**src/rtl/pipe_ctrl_pkg.sv**
```systemverilog
// Shared types and constants for the pipeline stall/flush controller.
package pipe_ctrl_pkg;

  localparam logic [4:0] REG_ZERO  = 5'd0;
  localparam logic [4:0] REG_RA    = 5'd31;
  localparam int         MDU_CNT_W = 4;

  // One in-flight GPR destination tracked by the scoreboard.
  typedef struct packed {
    logic       valid;
    logic [4:0] addr;
  } sb_entry_t;

  // True when a valid in-flight destination matches a source register.
  function automatic logic sb_hit(input sb_entry_t e, input logic [4:0] r);
    return e.valid && (e.addr == r);
  endfunction

endpackage

```
**src/rtl/hazard_scoreboard.sv**
```systemverilog
// Three-entry EX/MEM/WB destination scoreboard with RAW match logic for rs/rt.
module hazard_scoreboard
  import pipe_ctrl_pkg::*;
(
  input  logic       clk,
  input  logic       rst,
  input  logic       ex_hold_i,
  input  sb_entry_t  new_entry_i,
  input  logic [4:0] rs_i,
  input  logic [4:0] rt_i,
  input  logic       use_rs_i,
  input  logic       use_rt_i,
  output logic       raw_rs_o,
  output logic       raw_rt_o
);

  sb_entry_t sb_ex_q, sb_mem_q, sb_wb_q;
  sb_entry_t sb_ex_d, sb_mem_d, sb_wb_d;

  // Shift destinations down the pipe; on an EX hold the held instruction stays and MEM gets a bubble.
  always_comb begin
    sb_wb_d  = sb_mem_q;
    sb_mem_d = sb_ex_q;
    sb_ex_d  = new_entry_i;
    if (ex_hold_i) begin
      sb_mem_d = '0;
      sb_ex_d  = sb_ex_q;
    end
  end

  // Scoreboard state register.
  always_ff @(posedge clk or posedge rst) begin
    if (rst) begin
      sb_ex_q  <= '0;
      sb_mem_q <= '0;
      sb_wb_q  <= '0;
    end else begin
      sb_ex_q  <= sb_ex_d;
      sb_mem_q <= sb_mem_d;
      sb_wb_q  <= sb_wb_d;
    end
  end

  // WB is still a hazard because the register file writes at the edge that ends WB; $0 never is.
  always_comb begin
    raw_rs_o = use_rs_i && (rs_i != REG_ZERO) &&
               (sb_hit(sb_ex_q, rs_i) || sb_hit(sb_mem_q, rs_i) || sb_hit(sb_wb_q, rs_i));
    raw_rt_o = use_rt_i && (rt_i != REG_ZERO) &&
               (sb_hit(sb_ex_q, rt_i) || sb_hit(sb_mem_q, rt_i) || sb_hit(sb_wb_q, rt_i));
  end

endmodule

```
**src/rtl/pipe_hazard_ctrl.sv**
```systemverilog
// Central stall/flush controller: RAW stalls, MDU EX hold, branch redirect and stall counter.
module pipe_hazard_ctrl
  import pipe_ctrl_pkg::*;
#(
  parameter int MDU_CYCLES = 4,
  parameter int CNT_W      = 32
) (
  input  logic             clk,
  input  logic             rst,
  input  logic             id_valid,
  input  logic [4:0]       id_rs,
  input  logic [4:0]       id_rt,
  input  logic             id_use_rs,
  input  logic             id_use_rt,
  input  logic             id_wen,
  input  logic [4:0]       id_waddr,
  input  logic             id_is_mdu,
  input  logic             id_branch_taken,
  output logic             pc_stall,
  output logic             if_id_flush,
  output logic             if_pc_sel,
  output logic             id_ex_bubble,
  output logic             ex_hold,
  output logic             mdu_busy,
  output logic [CNT_W-1:0] stall_cycles
);

  logic                 raw_rs, raw_rt, raw, issue;
  sb_entry_t            new_entry;
  logic [MDU_CNT_W-1:0] mdu_cnt_q, mdu_cnt_d;
  logic [CNT_W-1:0]     stall_cnt_q, stall_cnt_d;

  hazard_scoreboard u_sb (
    .clk         (clk),
    .rst         (rst),
    .ex_hold_i   (ex_hold),
    .new_entry_i (new_entry),
    .rs_i        (id_rs),
    .rt_i        (id_rt),
    .use_rs_i    (id_use_rs),
    .use_rt_i    (id_use_rt),
    .raw_rs_o    (raw_rs),
    .raw_rt_o    (raw_rt)
  );

  // Stall/flush decisions: MDU hold outranks RAW, which outranks a branch redirect.
  always_comb begin
    raw             = id_valid && (raw_rs || raw_rt);
    mdu_busy        = (mdu_cnt_q != '0);
    ex_hold         = mdu_busy;
    pc_stall        = raw || mdu_busy;
    id_ex_bubble    = raw && !mdu_busy;
    issue           = id_valid && !pc_stall;
    if_pc_sel       = issue && id_branch_taken;
    if_id_flush     = if_pc_sel;
    new_entry.valid = issue && id_wen && (id_waddr != REG_ZERO);
    new_entry.addr  = id_waddr;
  end

  // MDU occupancy count and stall counter next state.
  always_comb begin
    mdu_cnt_d = mdu_cnt_q;
    if (issue && id_is_mdu && !ex_hold) begin
      mdu_cnt_d = MDU_CNT_W'(MDU_CYCLES - 1);
    end else if (mdu_cnt_q != '0) begin
      mdu_cnt_d = mdu_cnt_q - 1'b1;
    end
    stall_cnt_d = stall_cnt_q + {{(CNT_W-1){1'b0}}, pc_stall};
  end

  // Counter registers.
  always_ff @(posedge clk or posedge rst) begin
    if (rst) begin
      mdu_cnt_q   <= '0;
      stall_cnt_q <= '0;
    end else begin
      mdu_cnt_q   <= mdu_cnt_d;
      stall_cnt_q <= stall_cnt_d;
    end
  end

  assign stall_cycles = stall_cnt_q;

endmodule

```
**config.mk**
```make
export PLATFORM = ihp-sg13g2
export DESIGN_NAME = pipe_hazard_ctrl
export DESIGN_NICKNAME = d
export VERILOG_FILES = /design/src/rtl/pipe_ctrl_pkg.sv /design/src/rtl/hazard_scoreboard.sv /design/src/rtl/pipe_hazard_ctrl.sv
export SDC_FILE = /design/constraint.sdc
export NUM_CORES = 1
export LEC_CHECK = 0
export BUFFER_PORTS_ARGS = -buffer_cell sg13g2_buf_1
export CORE_MARGIN = 30
export CORE_UTILIZATION = 50
export CTS_CLUSTER_SIZE = 4
export DETAILED_ROUTE_END_ITERATION = 10
export PLACE_DENSITY = 0.78
export SYNTH_ARGS = -nofsm -noshare
export SYNTH_HDL_FRONTEND = slang
export SYNTH_HIERARCHICAL = 1
export SYNTH_SLANG_ARGS = --single-unit
export TNS_END_PERCENT = 100
```
**constraint.sdc**
```tcl
create_clock -name clk -period 1.3 [get_ports clk]
set_input_delay 0.065 -clock clk [delete_from_list [all_inputs] [get_ports clk]]
set_output_delay 0.065 -clock clk [all_outputs]
set_load 0.01 [all_outputs]
```
Yosys cells after proc, flatten, opt, wreduce, memory -nomap -nowiden
Cells that the tools add are included.
- input port bits: 23
- memory bits (read-only): 0
- bits in latches: 0
- memory bits (writable): 0
- bits in registers: 54
- memories: 0
- muxes and demuxes: 3
- $mul: 0
- reduce and logical (&&, ||, !) cells: 31
- add/subtract/negate cells: 2
- equality and inequality tests: 6
- magnitude comparators: 0
- div/mod/pow operators: 0
- bitwise operators: 0
- shift operators: 0
- operator list (operator ; number):
    $add A32 B1 Y32 ; 1
    $eq A5 B5 Y1 ; 6
    $logic_and A1 B1 Y1 ; 18
    $reduce_bool A5 Y1 ; 3
    $mux W4 ; 2
    $logic_or A1 B1 Y1 ; 6
    $mux W6 ; 1
    $reduce_bool A4 Y1 ; 1
    $sub A4 B1 Y4 const B ; 1
    $logic_not A1 Y1 ; 2
    $reduce_bool A2 Y1 ; 1

Logic depth before layout (Yosys ltp)
Gate-level depths: netlist of run 1.
- depth after elaboration: 13
- gate-level depth with buffers: 10
- depth with buffers taken out: 8

Modules after synthesis
Netlist of run 1, hierarchy kept.
- by module, submodules not included (module ; cells an instance ; area an instance (um^2) ; times used):
    pipe_hazard_ctrl ; 158 ; 3224.2 ; 1
    hazard_scoreboard ; 82 ; 1756.3 ; 1

Worst setup path after synthesis of run 1
OpenSTA, ideal clock, no wires.
- kind: register to register
- from: register u_sb/sb_ex_q[3] (netlist name)
- to: register stall_cnt_q[30], in the netlist stall_cycles[30]
- cell stages (with the launch flop): 11
- library setup time: 0.124 ns
- path slack: -0.126 ns
- clock period less this slack: 1.426 ns
- arrival time: 1.302 ns
- cells stage by stage: dfrbpq_1 -> xor2_1 -> nor4_2 -> a22oi_1 -> a21oi_1 -> o21ai_1 -> a21o_1 -> buf_8 -> buf_8 -> nor4_1 -> xor2_1
- longest elaborated chain between the ends: 9
- elaborated cells between the ends (all ways): 14
- ends and longest elaborated chain (item ; RTL line ; RTL):
    from (decl) ; hazard_scoreboard.sv:17 ; sb_entry_t sb_ex_q, sb_mem_q, sb_wb_q;
    from (signal assigned) ; hazard_scoreboard.sv:34 ; sb_ex_q <= '0;
    from (signal assigned) ; hazard_scoreboard.sv:38 ; sb_ex_q <= sb_ex_d;
    $eq A5 B5 Y1 ; pipe_ctrl_pkg.sv:16 ; return e.valid && (e.addr == r);
    $logic_and A1 B1 Y1 ; pipe_ctrl_pkg.sv:16 ;
    $logic_or A1 B1 Y1 (2 in series) ; hazard_scoreboard.sv:49 ; (sb_hit(sb_ex_q, rt_i) || sb_hit(sb_mem_q, rt_i) || sb_hit(sb_wb_q, rt_i));
    $logic_and A1 B1 Y1 ; hazard_scoreboard.sv:48 ; raw_rt_o = use_rt_i && (rt_i != REG_ZERO) &&
    named net raw_rt ; pipe_hazard_ctrl.sv:28 ; logic raw_rs, raw_rt, raw, issue;
    $logic_or A1 B1 Y1 ; pipe_hazard_ctrl.sv:48 ; raw = id_valid && (raw_rs || raw_rt);
    $logic_and A1 B1 Y1 ; pipe_hazard_ctrl.sv:48 ;
    $logic_or A1 B1 Y1 ; pipe_hazard_ctrl.sv:51 ; pc_stall = raw || mdu_busy;
    $add A32 B1 Y32 ; pipe_hazard_ctrl.sv:68 ; stall_cnt_d = stall_cnt_q + {{(CNT_W-1){1'b0}}, pc_stall};
    named net stall_cnt_d[30] ; pipe_hazard_ctrl.sv:31 ; logic [CNT_W-1:0] stall_cnt_q, stall_cnt_d;
    to (signal assigned) ; pipe_hazard_ctrl.sv:78 ; stall_cnt_q <= stall_cnt_d;
    to (decl) ; pipe_hazard_ctrl.sv:31 ;
The timed path passes the listed nets, and every way through them passes these cells.
A chain may end at the register's enable or synchronous reset.

Worst setup path after layout of run 1
- from: register u_sb/sb_wb_q[0] (netlist name)
- to: register stall_cnt_q[29], in the netlist stall_cycles[29]
- longest elaborated chain between the ends: 8
- elaborated cells between the ends (all ways): 12
- ends and longest elaborated chain (item ; RTL line ; RTL):
    from (decl) ; hazard_scoreboard.sv:17 ;
    from (signal assigned) ; hazard_scoreboard.sv:40 ; sb_wb_q <= sb_wb_d;
    $eq A5 B5 Y1 ; pipe_ctrl_pkg.sv:16 ;
    $logic_and A1 B1 Y1 ; pipe_ctrl_pkg.sv:16 ;
    $logic_or A1 B1 Y1 ; hazard_scoreboard.sv:47 ; (sb_hit(sb_ex_q, rs_i) || sb_hit(sb_mem_q, rs_i) || sb_hit(sb_wb_q, rs_i));
    $logic_and A1 B1 Y1 ; hazard_scoreboard.sv:46 ; raw_rs_o = use_rs_i && (rs_i != REG_ZERO) &&
    named net raw_rs ; pipe_hazard_ctrl.sv:28 ;
    $logic_or A1 B1 Y1 ; pipe_hazard_ctrl.sv:48 ;
    $logic_and A1 B1 Y1 ; pipe_hazard_ctrl.sv:48 ;
    $logic_or A1 B1 Y1 ; pipe_hazard_ctrl.sv:51 ;
    $add A32 B1 Y32 ; pipe_hazard_ctrl.sv:68 ;
    named net stall_cnt_d[29] ; pipe_hazard_ctrl.sv:31 ;
The timed path passes the listed nets, and every way through them passes these cells.

==> results of run 1 <==
state kept, by name, summed over array words and instances (netlist names):
register / count
u_sb/sb_wb_q: 6
mdu_cnt_q: 4
stall_cycles: 32
u_sb/sb_ex_q: 6
u_sb/sb_mem_q: 6
power groups by stage:
| stage | Clock (mW) | Combinational (mW) | Sequential (mW) |
|---|---|---|---|
| 6_report | 0.652 | 1.24 | 2.92 |
| 3_3_place_gp | 0 | 1.05 | 2.93 |
| 5_1_grt | 0.723 | 1.35 | 2.95 |
| 3_5_place_dp | 0 | 1.06 | 2.94 |
| 4_1_cts | 0.669 | 1.22 | 2.92 |
| 2_1_floorplan | 0 | 0.708 | 2.94 |
critical path: cells and delay by family, from the launching register on:
family / cells / cell delay, ns
compound gates: 4 / 0.48
buf+inv: 4 / 0.34
xor+xnor: 2 / 0.22
simple gates: 2 / 0.22
flops: 1 / 0.19
stage by stage:
stage	area, sq um	total power [mW]	util (%)	TNS (ns)
global placement	5625	3.978	57.60	-4.837
global route	6104	5.027	62.50	-12.35
detailed placement	5625	4.006	57.60	-6.483
floorplan	5049	3.646	-	-0.7770
finish	6104	4.817	62.50	-7.479
CTS	6029	4.808	61.74	-7.026
layout make-up:
cell class                 count  area share [%]
sequential                    54           43.46
multi-input combinational    165           36.89
timing repair buffer         115           15.58
clock buffer                  14           2.735
inverter                      12           1.159
clock inverter                 2          0.1784
worst paths after layout:
| check | startpoint | endpoint | slack [ns] | cells past startpoint |
|---|---|---|---|---|
| min | id_waddr[4] | u_sb/sb_ex_q[4] | 0.04 | 2 |
| min reg2reg | u_sb/sb_mem_q[5] | u_sb/sb_wb_q[5] | 0.23 | 0 |
| max reg2reg | u_sb/sb_wb_q[0] | stall_cycles[29] | -0.27 | 12 |
| max in group asynchronous | rst | stall_cycles[17] | 0.80 | 3 |
| min in group asynchronous | rst | u_sb/sb_ex_q[5] | 0.17 | 2 |
| max | u_sb/sb_wb_q[0] | stall_cycles[29] | -0.27 | 12 |
kinds of logic (layout without fill, tap and decap cells):
group	Yosys count	after routing	share of synthesized area, %
AO/OA/AOI/OAI	10	10	2.075
XOR/XNOR	63	63	18.36
buffers and inverters	21	143	4.408
AND/OR/NAND/NOR	85	85	19.49
flip-flops	54	54	53.12
multiplexers	7	7	2.550
repair_timing:
item,CTS,global route
pin swaps,10,4
resized for setup,33,8
endpoints found under the setup margin,39,39
setup buffers,7,8
layer usage:
metal / share of wire [%] / GRT usage [%] / vias up
Metal3: 41 / 7.863 / 41
Metal4: 1.5 / 0 / 6
Metal1: - / - / 1100
Metal5: 0.33 / 0 / -
Metal2: 57 / 13.80 / 932
cells in the final DEF (no fill, tap or decap), drive strengths merged:
cell / instances
a21oi: 4
nor2b: 8
and2: 7
nor3: 10
and3: 3
buf: 129
nand4: 4
mux2: 7
xnor2: 21
nand2b: 2
inv: 14
a22oi: 2
xor2: 42
nor4: 19
o21ai: 3
nand3: 9
dfrbpq: 54
or4: 2
and4: 6
a21o: 1
nand2: 11
nor2: 4
==> metrics, run 1 <==
Psw 1.138 mW; Yosys top cell area share 53.12%; dpl ws -0.2318 ns; worst-margin pin slew 0.3328 ns; total of max-cap violations 0; Initial Util 51.00%; drt pass-1 iters 4; GRT Total Usage 5.248%; Clock Tree Buf Depth 2; Pwr per Cell Area 789.2 mW/mm^2; TritonCTS clock tree done; Sink Count 54; crit path cell chain buf_1 > xor2_1 > nor4_2 > a22oi_1 > a21oi_1 > o21ai_1 > buf_4 > a21o_2 > buf_8 > buf_1 > nor4_2 > xor2_1; crit-path max cell delay 0.19 ns; die area 0.02554 sq mm; hold slack 0.04162 ns; synthesis-to-finish area growth 22.55%; antenna viol nets, final 0; Commonest cells post-synth 54 x dfrbpq_1, 42 x xor2_1, 21 x xnor2_1; aggregate routed wire length 9952 um; Worst Path Required 1.41 ns; Std-Cell Core Area 0.009765 sq mm; Iter 0 DRT Violations 83; cell taking the most area after synthesis dfrbpq_1; Gate Count Post-Synth 240; Die Y 159.8 um; drt drc 0; total CTS buffers 9; sequential cell fraction of total power 60.7%; post-synthesis sequential area ratio 53.12%; leak pwr 264.1 nW; WL/cell 27.49 um; Antenna Cells 0; cell area after synthesis 0.004981 sq mm; PortBufs 60; Chip Width 159.8 um; Worst setup EP type flop; share of layout cells above drive strength 1 17.96%; Worst EP arrival 1.68 ns; Worst-path clk slew 0.05 ns; # hold bufs at CTS 0; register area 0.002653 sq mm; antenna violations before repair 0; #FFs+latches synth 54; grt total ovfl 0; Placed Cells 333; fmax 0.6370 GHz; Vias 2079; most frequent cell after synthesis dfrbpq_1; Worst Hold Class primary input to flop; Metal3 wire len 4114 um; Slew Limit Fails 0; Clock Skew 0.005270 ns; Setup WS post-layout -0.2699 ns; count of final hold-check violations 0; Synth area leaders dfrbpq_1 53%, xor2_1 12%, xnor2_1 6.1%; crit path max fanout 8; status finished with violations; DP HPWL 7784 um; internal power 3.679 mW; vias in the first global route 2234; clock share of power 13.5%; DRT Metal2 WL 5658 um; Non-Filler Instances 362; syn avg cell area 20.75 sq um; gp weighted congestion 0.5187; max-fanout violation count 0; min Tclk post-route 1.570 ns; I/O pins 61; largest net degree at the start of global routing 9; # setup viols final 39; Tcrit/Tclk final 120.8%; critical path's slowest cell dfrbpq_2; crit start category flop; first-pass GRT wire length 15130 um; syn nets 263; TAP cells 0; VDD IR max 7.773 mV; Total Nets Final 380; fillers 485; Net Sw Frac 23.62%; failing checks setup timing; DR WL Metal4 146 um; clock root buffer buf_4; footprint of the multi-input gates 0.002252 sq mm; logic gate share of total power 25.8%; post-synthesis cell type count 28; Max-slew headroom 86.73%; Synth Flop Type dfrbpq_1; Worst Path Class, Setup flop to flop; Avg Vias per Cell 5.743; Cell Rows 26; RSZ-0062 raised after global routing yes; htree depth 3; clock latency on the worst-skew pair 0.23 ns; synth warn 4
No activity file was read; power rests on OpenSTA's default activity.
==> run 2: changes to the inputs <==
--- a/config.mk
+++ b/config.mk
@@ -11,6 +11,7 @@
 export CTS_CLUSTER_SIZE = 4
 export DETAILED_ROUTE_END_ITERATION = 10
 export PLACE_DENSITY = 0.78
+export SETUP_SLACK_MARGIN = 0.3
 export SYNTH_ARGS = -nofsm -noshare
 export SYNTH_HDL_FRONTEND = slang
 export SYNTH_HIERARCHICAL = 1
==> metrics, run 2 (same netlist as run 1, synthesis figures left out) <==
status finished with violations; failing checks setup timing; most frequent cells in the layout 100 x buf_1, 42 x xor2_1, 39 x dfrbpq_1, 21 x xnor2_1, 17 x nor4_2; vias in the first global route 2230; gp weighted congestion 0.5212; crit start category flop; fillers 443; Std-Cell Core Area 0.009765 sq mm; synthesis-to-finish area growth 30.13%; Pwr per Cell Area 846.0 mW/mm^2; Vias 2213; share of layout cells above drive strength 1 25.34%; Net Sw Frac 24.14%; RR Startpoint u_sb/sb_mem_q[3]; grt total ovfl 0; # setup viols final 38; total CTS buffers 9; TAP cells 0; crit path max fanout 5; Worst EP arrival 1.68 ns; clock latency on the worst-skew pair 0.24 ns; register area 0.002673 sq mm; Initial Util 51.00%; Sink Count 54; Psw 1.324 mW; antenna viol nets, final 0; total of max-cap violations 0; count of final hold-check violations 0; clock share of power 11.8%; Setup WS post-layout -0.2558 ns; Worst Hold Class primary input to flop; htree depth 3; max reg flops 32; clock root buffer buf_4; aggregate routed wire length 11300 um; min Tclk post-route 1.556 ns; Worst-path clk slew 0.05 ns; Tcrit/Tclk final 119.7%; Cell Rows 26; Worst Path Class, Setup flop to flop; PortBufs 60; Chip Width 159.8 um; I/O pins 61; footprint of the multi-input gates 0.002277 sq mm; dpl ws -0.2165 ns; RSZ-0062 raised after global routing yes; first-pass GRT wire length 15970 um; r2r endpoint stall_cycles[8]; Slew Limit Fails 0; logic gate share of total power 34.3%; Antenna Cells 0; fmax 0.6428 GHz; Max-slew headroom 89.02%; Placed Cells 330; TritonCTS clock tree done; Total Nets Final 390; commonest non-fill, non-tap cell in the layout buf_1; sequential cell fraction of total power 53.9%; drt drc 0; worst-margin pin slew 0.2752 ns; crit path from u_sb/sb_mem_q[3]; flop2flop setup slack -0.26 ns; Clock Skew 0.005181 ns; Worst Path Required 1.42 ns; Iter 0 DRT Violations 128; max-fanout violation count 0; Setup crit end stall_cycles[8]; # hold bufs at CTS 0; largest net degree at the start of global routing 9; Die Y 159.8 um; WL/cell 30.46 um; TNS Setup -7.363 ns; internal power 4.159 mW; total power 5.483 mW; DP HPWL 8057 um; hold_sp id_waddr[1]; antenna violations before repair 0; Avg Vias per Cell 5.965; leak pwr 251.0 nW; Non-Filler Instances 371; Clock Tree Buf Depth 2; FF-to-FF path depth 11; die area 0.02554 sq mm; GRT Total Usage 5.630%; VDD IR max 8.188 mV; Worst setup EP type flop; drt pass-1 iters 4
-- run 2: cell types whose count changed in the layout (fill, tap and decap cells not counted), moves of 3 or more --
cell,before,now
dfrbpq_1,50,39
dfrbpq_2,4,15
buf_2,8,15
buf_16,0,6
buf_4,14,10
buf_1,103,100
buf_8,4,7
nor2b_1,8,5
nor2b_2,0,3
-- run 2: per-stage QoR --
step	instance area [sq um]	utilization (%)	hold WS, ns
2_1_floorplan	5062	-	0.1964
4_1_cts	6095	62.41	0.02035
6_report	6481	66.37	0.03543
3_5_place_dp	5616	57.51	0.2170
5_1_grt	6481	66.37	0.01083
3_3_place_gp	5616	57.51	0.2142
-- run 2: how the worst min path moves through the flow --
stage / to / cells after the start
2_1_floorplan: u_sb/sb_ex_q[0] / 1
3_3_place_gp: u_sb/sb_wb_q[5] / 0
3_5_place_dp: u_sb/sb_wb_q[5] / 0
4_1_cts: u_sb/sb_ex_q[4] / 2
5_1_grt: u_sb/sb_ex_q[0] / 2
6_report: u_sb/sb_ex_q[1] / 2
-- run 2: critical path, cell delays in order, from the launching register on --
cell,delay (ns)
dfrbpq_2,0.21
xor2_1,0.12
nor4_2,0.18
nand3_1,0.10
a21oi_1,0.10
o21ai_1,0.09
buf_2,0.09
buf_2,0.09
a21oi_2,0.15
buf_2,0.13
nand3_1,0.09
xnor2_1,0.10
-- run 2: power groups by stage --
| stage | Combinational (mW) | Sequential [mW] | Clock, mW |
|---|---|---|---|
| 4_1_cts | 1.39 | 2.95 | 0.664 |
| 3_5_place_dp | 1.09 | 2.96 | 0 |
| 2_1_floorplan | 0.717 | 2.95 | 0 |
| 3_3_place_gp | 1.07 | 2.96 | 0 |
| 5_1_grt | 1.99 | 2.98 | 0.720 |
| 6_report | 1.88 | 2.96 | 0.647 |
-- run 2: cell type report --
cell class              instances  share of cell area [%]
repair buffers                125                   19.82
inverters                      12                   1.176
multi-input cells             165                   35.13
clock inverters                 2                  0.1680
clock buffers                  13                   2.464
flip-flops and latches         54                   41.24
-- run 2: timing repair --
action                                  4_1_cts  5_1_grt
gates cloned                                  0        0
setup buffers                                10       16
resized for setup                            43       32
endpoints found under the setup margin       46       51
pin swaps                                    13       17
hold endpoints to repair                      0        0
-- run 2: routing by layer --
metal	global-route usage [%]	up-vias	wire (um)
Metal5	0	-	0
Metal4	0	0	191
Metal2	15.49	1039	6535
Metal1	-	1130	-
Metal3	7.903	44	4574
